===== src/rtl/spi_ram_pkg.sv =====
// rtl/spi_ram_pkg.sv - opcodes and FSM state type for the SPI RAM responder
package spi_ram_pkg;

    localparam logic [7:0] OPC_READ  = 8'h03;
    localparam logic [7:0] OPC_WRITE = 8'h02;

    typedef enum logic [2:0] {
        IDLE,
        CMD,
        ADDR,
        READ,
        WRITE,
        IGNORE
    } state_t;

endpackage


===== src/rtl/spi_pin_sync.sv =====
// rtl/spi_pin_sync.sv - 2-flop synchronizer with rise/fall pulses for one SPI pin
module spi_pin_sync #(
    parameter logic RST_VAL = 1'b0
) (
    input  logic clk,
    input  logic rst,
    input  logic pin,
    output logic level,
    output logic rise,
    output logic fall
);

    logic [2:0] sync_q;

    // two metastability stages plus one history stage for edge detection
    always_ff @(posedge clk) begin
        if (rst) begin
            sync_q <= {3{RST_VAL}};
        end else begin
            sync_q <= {sync_q[1:0], pin};
        end
    end

    assign level = sync_q[1];
    assign rise  = sync_q[1] & ~sync_q[2];
    assign fall  = ~sync_q[1] & sync_q[2];

endmodule


===== src/rtl/spi_ram_responder.sv =====
// rtl/spi_ram_responder.sv - SPI mode-0 RAM target (READ 0x03, WRITE 0x02 when SPI_RAM_WRITE_EN is defined)
module spi_ram_responder
    import spi_ram_pkg::*;
#(
    parameter int MEM_BYTES = 256,
    parameter int ADDR_W    = 8
) (
    input  logic              clk,
    input  logic              rst,
    input  logic              spi_cs_n,
    input  logic              spi_sck,
    input  logic              spi_mosi,
    output logic              spi_miso,
    output logic              spi_miso_oe,
    input  logic              ld_we,
    input  logic [ADDR_W-1:0] ld_addr,
    input  logic [7:0]        ld_wdata,
    output logic              busy
);

`ifdef SPI_RAM_WRITE_EN
    localparam bit WR_EN = 1'b1;
`else
    localparam bit WR_EN = 1'b0;
`endif

    state_t            state_q, state_d;
    logic [2:0]        bit_cnt;
    logic [7:0]        shreg_in;
    logic [7:0]        shreg_out;
    logic [ADDR_W-1:0] addr;
    logic [ADDR_W-1:0] rd_addr;
    logic [7:0]        mem [MEM_BYTES];
    logic              armed;
    logic              is_wr;

    logic cs_lvl, cs_rise, cs_fall;
    logic sck_lvl, sck_rise, sck_fall;
    logic mosi_lvl, mosi_rise, mosi_fall;
    logic unused_pins;

    logic       byte_done;
    logic [7:0] byte_val;
    logic       spi_wr;

    // CS sync resets to "selected" so a select held across reset never looks like a fresh
    // falling edge: the initiator has to deselect (arming us) and select again.
    spi_pin_sync #(.RST_VAL(1'b0)) u_cs_sync (
        .clk(clk), .rst(rst), .pin(spi_cs_n), .level(cs_lvl), .rise(cs_rise), .fall(cs_fall)
    );
    spi_pin_sync #(.RST_VAL(1'b0)) u_sck_sync (
        .clk(clk), .rst(rst), .pin(spi_sck), .level(sck_lvl), .rise(sck_rise), .fall(sck_fall)
    );
    spi_pin_sync #(.RST_VAL(1'b0)) u_mosi_sync (
        .clk(clk), .rst(rst), .pin(spi_mosi), .level(mosi_lvl), .rise(mosi_rise), .fall(mosi_fall)
    );

    assign unused_pins = ^{sck_lvl, mosi_rise, mosi_fall};

    assign busy      = armed & ~cs_lvl;
    assign byte_val  = {shreg_in[6:0], mosi_lvl};
    assign byte_done = sck_rise && (bit_cnt == 3'd7) && !cs_lvl;
    assign rd_addr   = spi_miso_oe ? addr + ADDR_W'(1) : addr;

`ifdef SPI_RAM_WRITE_EN
    assign spi_wr = (state_q == WRITE) && byte_done;
`else
    assign spi_wr = 1'b0;
`endif

    // state register
    always_ff @(posedge clk) begin
        if (rst) begin
            state_q <= IDLE;
        end else begin
            state_q <= state_d;
        end
    end

    // next-state: deselect always wins and returns to IDLE
    always_comb begin
        state_d = state_q;
        if (cs_lvl) begin
            state_d = IDLE;
        end else begin
            case (state_q)
                IDLE: begin
                    if (cs_fall && armed) state_d = CMD;
                end
                CMD: begin
                    if (byte_done) begin
                        if (byte_val == OPC_READ)               state_d = ADDR;
                        else if (WR_EN && byte_val == OPC_WRITE) state_d = ADDR;
                        else                                     state_d = IGNORE;
                    end
                end
                ADDR: begin
                    if (byte_done) state_d = is_wr ? WRITE : READ;
                end
                default: state_d = state_q;
            endcase
        end
    end

    // bit counter, shift registers, address counter and MISO drive
    always_ff @(posedge clk) begin
        if (rst) begin
            bit_cnt     <= 3'd0;
            shreg_in    <= 8'd0;
            shreg_out   <= 8'd0;
            addr        <= '0;
            spi_miso    <= 1'b0;
            spi_miso_oe <= 1'b0;
            armed       <= 1'b0;
            is_wr       <= 1'b0;
        end else begin
            if (cs_rise) armed <= 1'b1;
            if (cs_lvl || state_q == IDLE) begin
                bit_cnt     <= 3'd0;
                spi_miso    <= 1'b0;
                spi_miso_oe <= 1'b0;
            end else begin
                case (state_q)
                    CMD, ADDR, WRITE: begin
                        if (sck_rise) begin
                            shreg_in <= byte_val;
                            bit_cnt  <= bit_cnt + 3'd1;
                        end
                    end
                    READ: begin
                        if (sck_fall) begin
                            // first fall after the address, or 8 bits already shifted: fetch a byte
                            if (!spi_miso_oe || bit_cnt == 3'd0) begin
                                shreg_out   <= mem[rd_addr];
                                spi_miso    <= mem[rd_addr][7];
                                addr        <= rd_addr;
                                bit_cnt     <= 3'd1;
                                spi_miso_oe <= 1'b1;
                            end else begin
                                spi_miso  <= shreg_out[6];
                                shreg_out <= {shreg_out[6:0], 1'b0};
                                bit_cnt   <= bit_cnt + 3'd1;
                            end
                        end
                    end
                    default: ;
                endcase
                if (state_q == CMD && byte_done) is_wr <= WR_EN && (byte_val == OPC_WRITE);
                if (state_q == ADDR && byte_done) addr <= byte_val[ADDR_W-1:0];
                if (spi_wr) addr <= addr + ADDR_W'(1);
            end
        end
    end

    // memory write port: backdoor only while idle; SPI writes only happen while busy
    always_ff @(posedge clk) begin
        if (ld_we && !busy) begin
            mem[ld_addr] <= ld_wdata;
        end else if (spi_wr) begin
            mem[addr] <= byte_val;
        end
    end

endmodule


===== config.mk =====
export PLATFORM = asap7
export DESIGN_NAME = spi_ram_responder
export DESIGN_NICKNAME = d
export VERILOG_FILES = /design/src/rtl/spi_ram_pkg.sv /design/src/rtl/spi_pin_sync.sv /design/src/rtl/spi_ram_responder.sv
export SDC_FILE = /design/constraint.sdc
export NUM_CORES = 2
export LEC_CHECK = 0
export ABC_CLOCK_PERIOD_IN_PS = 700
export CAP_MARGIN = 0
export CORE_MARGIN = 1.2
export CORE_UTILIZATION = 69
export CORNER = BC
export DETAILED_ROUTE_END_ITERATION = 8
export DONT_BUFFER_PORTS = 1
export PLACE_DENSITY = 0.95
export SLEW_MARGIN = 10
export SYNTH_ARGS = -nofsm -noshare
export SYNTH_HDL_FRONTEND = slang
export SYNTH_SLANG_ARGS = --single-unit

===== constraint.sdc =====
# times in ps, capacitances in fF
create_clock -name clk -period 700 [get_ports clk]
set_input_delay 0 -clock clk [delete_from_list [all_inputs] [get_ports clk]]
set_output_delay 0 -clock clk [all_outputs]
set_load 2 [all_outputs]

===== asap7_excerpts/config.mk =====
# From asap7/config.mk (excerpt)
# The design's config.mk overrides what is set with ?=.
export DONT_USE_CELLS          = *x1p*_ASAP7* *xp*_ASAP7*
export DONT_USE_CELLS          += SDF* ICG*
export PLACE_DENSITY ?= 0.60
export MIN_ROUTING_LAYER       ?= M2
export MIN_CLK_ROUTING_LAYER   ?= M4
export MAX_ROUTING_LAYER       ?= M7

===== asap7_excerpts/tech.lef =====
# From asap7/lef/asap7_tech_1x_201209.lef (excerpt)
LAYER M1
  TYPE ROUTING ;
  DIRECTION VERTICAL ;
  PITCH 0.036 ;
  WIDTH 0.018 ;
END M1
LAYER M2
  TYPE ROUTING ;
  DIRECTION HORIZONTAL ;
  WIDTH 0.018 ;
  PITCH 0.045 0.036 ;
END M2
LAYER M3
  TYPE ROUTING ;
  DIRECTION VERTICAL ;
  PITCH 0.036 ;
  WIDTH 0.018 ;
END M3
LAYER M4
  TYPE ROUTING ;
  DIRECTION HORIZONTAL ;
  PITCH 0.048 ;
  WIDTH 0.024 ;
END M4
LAYER M5
  TYPE ROUTING ;
  DIRECTION VERTICAL ;
  PITCH 0.048 ;
  WIDTH 0.024 ;
END M5
LAYER M6
  TYPE ROUTING ;
  DIRECTION HORIZONTAL ;
  PITCH 0.064 ;
  WIDTH 0.032 ;
END M6
LAYER M7
  TYPE ROUTING ;
  DIRECTION VERTICAL ;
  PITCH 0.064 ;
  WIDTH 0.032 ;
  TYPE ROUTING ;
  DIRECTION VERTICAL ;
END M7
# From asap7/lef/asap7sc7p5t_28_R_1x_220121a.lef (excerpt)
SITE asap7sc7p5t
  CLASS CORE ;
  SIZE 0.054 BY 0.270 ;
END asap7sc7p5t

===== asap7_excerpts/setRC.tcl =====
# From asap7/setRC.tcl (excerpt)
# kohm/um and fF/um, for estimates until the routed wires are extracted.
set_layer_rc -layer M2 -resistance 4.62311E-02 -capacitance 1.84542E-01
set_layer_rc -layer M3 -resistance 3.63251E-02 -capacitance 1.53955E-01
set_layer_rc -layer M4 -resistance 2.03083E-02 -capacitance 1.89434E-01
set_layer_rc -layer M5 -resistance 1.93005E-02 -capacitance 1.71593E-01
set_layer_rc -layer M6 -resistance 1.18619E-02 -capacitance 1.76146E-01
set_layer_rc -layer M7 -resistance 1.25311E-02 -capacitance 1.47030E-01
set_wire_rc -signal -resistance 3.23151E-02 -capacitance 1.73323E-01
set_wire_rc -clock -resistance 5.13971E-02 -capacitance 1.44549E-01

===== asap7_excerpts/cells.lib =====
/* An excerpt, not the whole library; the values are those that the flow read. Cells: for some kinds
   of gate, the type with the most total area after synthesis. It also covers part of the worst
   setup path after layout. Some of that path's arcs have their delay table, in full. Where several
   tables fit an arc's edges, the slowest sets its delay; tables that set no delay on this path are
   left out. Further tables are examples, with their first few index points only. All files have the
   units and conditions of the first. Other cells, attributes and tables are omitted. */
/* asap7/lib/NLDM/asap7sc7p5t_AO_RVT_FF_nldm_211120.lib.gz */
library (asap7sc7p5t_AO_RVT_FF_nldm_211120) {
  delay_model : table_lookup;
  capacitive_load_unit (1,ff);
  leakage_power_unit : "1pW";
  time_unit : "1ps";
  voltage_unit : "1V";
  nom_temperature : 0;
  nom_voltage : 0.77;
  operating_conditions (PVT_0P77V_0C) {
    process : 1;
    temperature : 0;
    voltage : 0.77;
  }
  lu_table_template (delay_template_7x7_x1) {
    variable_1 : input_net_transition;
    variable_2 : total_output_net_capacitance;
  }
  cell (AO21x1_ASAP7_75t_R) {
    area : 0.08748;
    leakage_power () {
      value : 82.0151;
    }
    pin (Y) {
      direction : output;
      function : "(A1 * A2) + (B)";
      timing () {
        related_pin : "B";
        timing_sense : positive_unate;
        timing_type : combinational;
        when : "(!A1 * A2)";
        cell_fall (delay_template_7x7_x1) {
          index_1 ("5, 10, 20, 40, 80, 160, 320");
          index_2 ("0.72, 1.44, 2.88, 5.76, 11.52, 23.04, 46.08");
          values ( \
            "14.9859, 17.1689, 20.9613, 27.8794, 41.2786, 67.9014, 121.083", \
            "16.1007, 18.2854, 22.0666, 28.9953, 42.4014, 69.0261, 122.209", \
            "18.1893, 20.3957, 24.1997, 31.1317, 44.5267, 71.1549, 124.335", \
            "21.4145, 23.7052, 27.5874, 34.5734, 48.0512, 74.688, 127.859", \
            "26.231, 28.6314, 32.6428, 39.769, 53.2913, 80.0352, 133.199", \
            "33.7709, 36.3984, 40.5847, 47.8101, 61.3779, 88.0961, 141.433", \
            "45.2899, 48.1824, 52.787, 60.49, 74.245, 101.124, 154.347" \
          );
        }
      }
    }
    pin (A1) {
      direction : input;
      capacitance : 0.620008;
    }
    pin (A2) {
      direction : input;
      capacitance : 0.634173;
    }
    pin (B) {
      direction : input;
      capacitance : 0.634463;
    }
  }
}
/* asap7/lib/NLDM/asap7sc7p5t_INVBUF_RVT_FF_nldm_220122.lib.gz */
library (asap7sc7p5t_INVBUF_RVT_FF_nldm_211120) {
  lu_table_template (delay_template_7x7_x1) {
    variable_1 : input_net_transition;
    variable_2 : total_output_net_capacitance;
  }
  cell (BUFx2_ASAP7_75t_R) {
    area : 0.0729;
    leakage_power () {
      value : 86.9786;
    }
    pin (Y) {
      direction : output;
      function : "A";
    }
    pin (A) {
      direction : input;
      capacitance : 0.577042;
    }
  }
  cell (BUFx6f_ASAP7_75t_R) {
    area : 0.1458;
    pin (Y) {
      direction : output;
      function : "A";
      timing () {
        related_pin : "A";
        timing_sense : positive_unate;
        timing_type : combinational;
        cell_fall (delay_template_7x7_x1) {
          index_1 ("5, 10, 20, 40, 80, 160, 320");
          index_2 ("2.88, 5.76, 11.52, 23.04, 46.08, 92.16, 184.32");
          values ( \
            "11.6621, 13.293, 16.0337, 20.8956, 30.1405, 48.369, 84.7359", \
            "13.3651, 14.9841, 17.745, 22.5971, 31.841, 50.0699, 86.4332", \
            "16.4406, 18.0847, 20.795, 25.6444, 34.9128, 53.1437, 89.5148", \
            "20.8547, 22.59, 25.426, 30.38, 39.6808, 57.9089, 94.2168", \
            "27.0463, 28.9333, 31.9833, 37.1106, 46.4456, 64.7215, 101.006", \
            "35.7222, 37.8226, 41.1084, 46.4533, 55.8543, 74.0139, 110.301", \
            "48.2373, 50.5824, 54.2681, 60.1279, 69.7688, 87.9994, 124.265" \
          );
        }
      }
    }
    pin (A) {
      direction : input;
      capacitance : 1.33316;
    }
  }
}
/* asap7/lib/NLDM/asap7sc7p5t_OA_RVT_FF_nldm_211120.lib.gz */
library (asap7sc7p5t_OA_RVT_FF_nldm_211120) {
  lu_table_template (delay_template_7x7_x1) {
    variable_1 : input_net_transition;
    variable_2 : total_output_net_capacitance;
  }
  power_lut_template (power_template_7x7_x1) {
    variable_1 : input_transition_time;
    variable_2 : total_output_net_capacitance;
  }
  cell (OA21x2_ASAP7_75t_R) {
    area : 0.10206;
    leakage_power () {
      value : 118.393;
    }
    pin (Y) {
      direction : output;
      function : "(A1 * B) + (A2 * B)";
      internal_power () {
        related_pin : "B";
        when : "(!A1 * A2)";
        rise_power (power_template_7x7_x1) {
          index_1 ("5, 10");
          index_2 ("1.44, 2.88, 5.76");
          values ( \
            "0.2211, 0.231332, 0.242734", \
            "0.215092, 0.224645, 0.236653" \
          );
        }
      }
    }
    pin (A1) {
      direction : input;
      capacitance : 0.618357;
    }
    pin (A2) {
      direction : input;
      capacitance : 0.64849;
    }
    pin (B) {
      direction : input;
      capacitance : 0.636321;
    }
  }
  cell (OA22x2_ASAP7_75t_R) {
    area : 0.1458;
    pin (Y) {
      direction : output;
      function : "(A1 * B1) + (A1 * B2) + (A2 * B1) + (A2 * B2)";
      timing () {
        related_pin : "B1";
        timing_sense : positive_unate;
        timing_type : combinational;
        when : "(A1 * A2 * !B2)";
        cell_fall (delay_template_7x7_x1) {
          index_1 ("5, 10, 20, 40, 80, 160, 320");
          index_2 ("1.44, 2.88, 5.76, 11.52, 23.04, 46.08, 92.16");
          values ( \
            "18.8804, 21.3939, 25.5482, 32.7904, 46.4144, 73.1967, 126.572", \
            "20.0223, 22.5386, 26.6969, 33.966, 47.592, 74.3747, 127.757", \
            "22.3769, 24.8718, 28.9716, 36.2842, 49.9184, 76.6765, 129.967", \
            "26.3555, 28.9164, 33.1146, 40.4183, 54.0448, 80.8338, 134.186", \
            "32.3493, 35.0336, 39.3669, 46.7857, 60.4841, 87.2826, 140.656", \
            "41.324, 44.2282, 48.7826, 56.3428, 70.1636, 97.0043, 150.449", \
            "54.9856, 58.2152, 63.1292, 71.1105, 85.1567, 112.071, 165.449" \
          );
        }
      }
    }
    pin (A1) {
      direction : input;
      capacitance : 0.610814;
    }
    pin (A2) {
      direction : input;
      capacitance : 0.649591;
    }
    pin (B1) {
      direction : input;
      capacitance : 0.563203;
    }
    pin (B2) {
      direction : input;
      capacitance : 0.618206;
    }
  }
}
/* asap7/lib/NLDM/asap7sc7p5t_SIMPLE_RVT_FF_nldm_211120.lib.gz */
library (asap7sc7p5t_SIMPLE_RVT_FF_nldm_250407) {
  cell (NAND2x1_ASAP7_75t_R) {
    area : 0.08748;
    cell_leakage_power : 73.0228;
    leakage_power () {
      value : 73.0228;
    }
    pin (Y) {
      direction : output;
      function : "(!A) + (!B)";
    }
    pin (A) {
      direction : input;
      capacitance : 1.07898;
    }
    pin (B) {
      direction : input;
      capacitance : 1.08055;
    }
  }
}
/* asap7/lib/NLDM/asap7sc7p5t_SEQ_RVT_FF_nldm_220123.lib */
library (asap7sc7p5t_SEQ_RVT_FF_nldm_220123) {
  power_lut_template (passive_power_template_7x1) {
    variable_1 : input_transition_time;
  }
  cell (DFFHQNx1_ASAP7_75t_R) {
    area : 0.2916;
    leakage_power () {
      value : 150.698;
    }
    pin (QN) {
      direction : output;
      function : "IQN";
    }
    pin (CLK) {
      direction : input;
      capacitance : 0.52201;
      internal_power () {
        when : "(!D * !QN)";
        fall_power (passive_power_template_7x1) {
          index_1 ("5, 10");
          values ( \
            "0.729938, 0.724046" \
          );
        }
      }
    }
    pin (D) {
      direction : input;
      capacitance : 0.62135;
    }
    ff (IQN,IQNN) {
      clocked_on : "CLK";
      next_state : "!D";
    }
  }
}

The excerpt's cells in the synthesized netlist
instances and area
  cell type         count  area (sq um)
  DFFHQNx1          2087   608.569
  OA21x2            2292   233.922
  NAND2x1           2500   218.700
  AO21x1            1151   100.689
  BUFx2             1039   75.743
  OA22x2            143    20.849
  BUFx6f            3      0.437
  other types (35)  2655   270.794
  total             11870  1529.704

Worst setup path after layout, arc by arc
With extracted wires. A load is pins plus wire; the timer also models wire resistance, so a delay can differ from the table's value at that load.

launch
  path kind = reg-to-reg
  clock arrival at the launching flip-flop = 89.4 ps

arcs
  cell type  pins       edges         input wire delay (ps)  input transition (ps)  output load (fF)  arc delay (ps)  output arrival (ps)
  DFFHQNx3   CLK -> QN  rise -> rise  0.0                    16.4                   65.28             107.1           196.5
  INVx3      A -> Y     rise -> fall  13.5                   160.5                  48.63             70.7            280.6
  BUFx6f     A -> Y     fall -> fall  22.1                   141.9                  69.32             40.8            343.5
  OA211x2    C -> Y     fall -> fall  60.9                   197.6                  0.78              73.1            477.4
  OA22x2     B2 -> Y    fall -> fall  0.1                    14.9                   0.59              20.3            497.8
  OA22x2     B1 -> Y    fall -> fall  0.0                    8.3                    1.76              20.1            518.0
  AO21x1     B -> Y     fall -> fall  0.2                    13.3                   0.52              16.2            534.4
  OA211x2    C -> Y     fall -> fall  0.0                    6.8                    1.84              28.4            562.8
  OA211x2    A1 -> Y    fall -> fall  0.4                    12.4                   1.91              24.7            587.9
  NOR3x1     C -> Y     fall -> rise  0.3                    16.1                   4.48              20.5            608.7
  OA31x2     A3 -> Y    rise -> rise  1.4                    33.9                   1.07              24.8            634.9

end of the path
  arrival time = 635.0 ps
  data required time = 778.7 ps
  path slack = 143.7 ps

==> summary.md <==
| Metric | Value |
|---|---|
| Status | `completed` |
| Mean area per synthesized cell | `0.129 µm²` |
| Leakage | `~1200 nW` |
| R2r startpoint | `spi_miso_oe` |
| Routed wl M3 | `18800 µm` |
| Worst Hold Depth | `6` |
| Vias per cell | `9.62` |
| DP HPWL | `22600 µm` |
| Total iterations of the first detailed-routing run | `6` |
| Fin crit share | `about four fifths` |
| Core area | `between 2000 and 2500 µm²` |
| Crit path max fanout | `74` |
| M2 wire length | `around 11000 µm` |
| Min-delay src | `ld_wdata[6]` |
| Die height | `49.5 µm` |
| RePlAce Congestion | `0.638` |
| Die width | `49.5 µm` |
| Setup TNS | `0 ps` |
| Post-route cell area | `roughly 1500 µm²` |
| TritonCTS clock tree | `done` |
| Clk sinks | `2087` |
| RSZ-0062 raised after global routing | `false` |
| Worst Tran Pin Value | `310 ps` |
| Critical Path Source Type | `flip-flop` |
| Die ar. | `around 2400 µm²` |
| Root Driver | `BUFx16f` |
| Post-synthesis sequential element count | `2087` |
| Largest net degree at the start of global routing | `220` |
| CTS clk-pin slew, worst paths | `16 ps` |
| R2R cell count | `10` |
| CP arrival | `635 ps` |
| Fin nets | `roughly 11k` |
| Multi-input gate area | `826 µm²` |
| Post-DP Area | `roughly 1500 µm²` |
| Wire length of the first global-routing pass | `around 57000 µm` |
| Htree depth | `3` |
| Fmax | `1.80 GHz` |
| Syn Nets | `11.9k` |
| Worst-case clock buffer depth | `3` |
| Top-area cell type share of the netlist area | `39.8%` |
| Fraction of registers with async set or reset after synthesis | `0%` |
| CTS buffer count | `100` |
| Top Ports | `25` |
| Vias | `112k` |
| Critical path class | `flip-flop to flip-flop` |
| Initial Util | `69.6%` |
| Sequential area share after synthesis | `39.8%` |
| DR WL/cell | `around 3.4 µm` |
| Tmin final | `556 ps` |
| Critical Path Start | `spi_miso_oe` |
| Post-route DRC | `0` |
| Total routed wirelength | `39600 µm` |
| Sequential cell area | `609 µm²` |
| DR iter-0 viols | `around 3.7k` |
| Antenna cells | `0` |
| WP data required | `a little under 800 ps` |
| Relative slew slack | `3.18%` |
| # rows | `173` |
| Ys flop type | `DFFHQNx1` |
| Post-CTS Setup Bufs | `0` |
| Skew-Pair Late Insertion Delay | `96 ps` |
| Synth cell types | `42` |
| Power per standard cell area | `6320 nW/µm²` |
| Final setup vio count | `0` |
| CP endpoint kind | `flip-flop` |
| Hold Vio Cnt, Final | `0` |
| Final Max Tran Viols | `0` |
| Post-synthesis cell count | `11.9k` |
| Ys Warns | `1` |
| M4 wire len | `8150 µm` |
| Vias in the first global route | `roughly 97k` |
| Synthesized area | `between 1500 and 2000 µm²` |
| PortBufs | `0` |
| Max-cap viol count | `0` |
| Clk_skew | `14.9 ps` |
| Share of cells above drive strength 1 | `a little under two fifths` |
| ANT nets after route | `0` |
| Total grt overflow | `0` |
| Area Overhead vs Synth | `1.26%` |
| GRT Total Usage | `18.5%` |
| Worst hold path type | `input port to flip-flop` |
| Synth area leaders | `DFFHQNx1 (40%), OA21x2 (15%), NAND2x1 (14%)` |
| Max VDD drop | `4.14 mV` |
| Filler cells | `9124` |
| Leading area contributor after synthesis | `DFFHQNx1` |
## cell type report
| class | count | area share, % |
|---|---|---|
| Clock inverter | 39 | 0.334 |
| Clock buffer | 145 | 3.47 |
| Tap cell | 433 | 0.815 |
| Sequential cell | 2087 | 39.3 |
| Inverter | 215 | 0.615 |
| Timing Repair Buffer | 293 | 2.13 |
| Multi-Input combinational cell | 8419 | 53.3 |
## sequential cells by signal (all words and copies together), names as in the netlist, 3 cells and up
signal and cells:
addr 8, bit_cnt 3, mem 2048, shreg_in 7
shreg_out 7, state_q 3, u_cs_sync.sync_q 3, u_sck_sync.sync_q 3
## metal layers
layer	part of all wire, %	global-route usage [%]
M7	0.053	0.0744
M6	0.24	0.0326
M5	3.9	4.37
M4	21	7.98
M3	47	37.1
M2	28	41.3
## cells by family after synthesis
logic type             after synthesis  share of synthesized area, %
AND/OR/NAND/NOR                   3761                          21.6
buffers and inverters             1364                          6.22
XOR/XNOR                            16                         0.170
AO/OA/AOI/OAI                     4642                          32.3
flip-flops                        2087                          39.8
## power by group
group	internal, mW	total [mW]	switching [mW]
clock	2.35	4.02	1.67
sequential	4.82	4.98	0.164
combinational	0.453	0.790	0.336
## synthesized netlist by cell type, types with 6 or more instances
cell type / number
AOI22x1: 9
NOR2x1: 118
OAI21x1: 127
AO221x1: 93
AO32x1: 75
BUFx3: 102
AOI21x1: 46
OR4x1: 15
DFFHQNx1: 2087
XNOR2x2: 7
NAND2x1: 2500
AND4x1: 15
OA21x2: 2292
AO21x1: 1151
AO211x2: 6
OAI22x1: 99
BUFx2: 1039
AOI211x1: 70
INVx1: 213
AND2x2: 555
AND3x1: 191
OR2x2: 234
XOR2x2: 7
AOI221x1: 28
AO22x1: 9
OA31x2: 6
OA22x2: 143
OA211x2: 473
OR3x1: 127
## placed cells by master, fill, tap and decap left out, types with 93 or more instances in the layout
cell type and count:
NAND2x1 2497, OA21x2 2292, DFFHQNx1 2083, AO21x1 1151, AND2x2 555, OA211x2 473, OR2x2 234, INVx1 212
AND3x1 191, OA22x2 143, OR3x1 127, OAI21x1 127, BUFx2 122, NOR2x1 117, BUFx24 111, BUFx3 103
OAI22x1 99, AO221x1 93
## path summary, 6_finish.rpt
| path | to | slack (ps) |
|---|---|---|
| max | shreg_out[1] | 144 |
| min | mem[148][6] | 9 |
| min reg2reg | u_mosi_sync.sync_q[1] | 35 |
| max reg2reg | shreg_out[1] | 144 |
## metrics by stage
stage / std cells / utilization (%) / total power, mW / setup slack [ps] / hold WS, ps
2_1_floorplan: 11900 / - / 5.81 / 388 / 2.15
3_3_place_gp: 11300 / 67.2 / 5.83 / 180 / -1.87
3_5_place_dp: 11300 / 67.2 / 5.85 / 182 / -2.40
4_1_cts: 11600 / 70.3 / 9.73 / 183 / 0.307
5_1_grt: 11600 / 70.5 / 9.90 / 146 / 4.69
6_report: 11600 / 70.5 / 9.79 / 144 / 8.98
## repair_timing
item / 4_1_cts / 5_1_grt
setup endpoints to repair: 0 / 0
hold buffers: 121 / 3
endpoints found under the hold margin: 1473 / 19
## critical path, stage by stage (launching register included)
cell	delay, ps
DFFHQNx3	107
INVx3	71
BUFx6f	41
OA211x2	73
OA22x2	20
OA22x2	20
AO21x1	16
OA211x2	28
OA211x2	25
NOR3x1	20
OA31x2	25
Power figures use the tool's default switching activity.
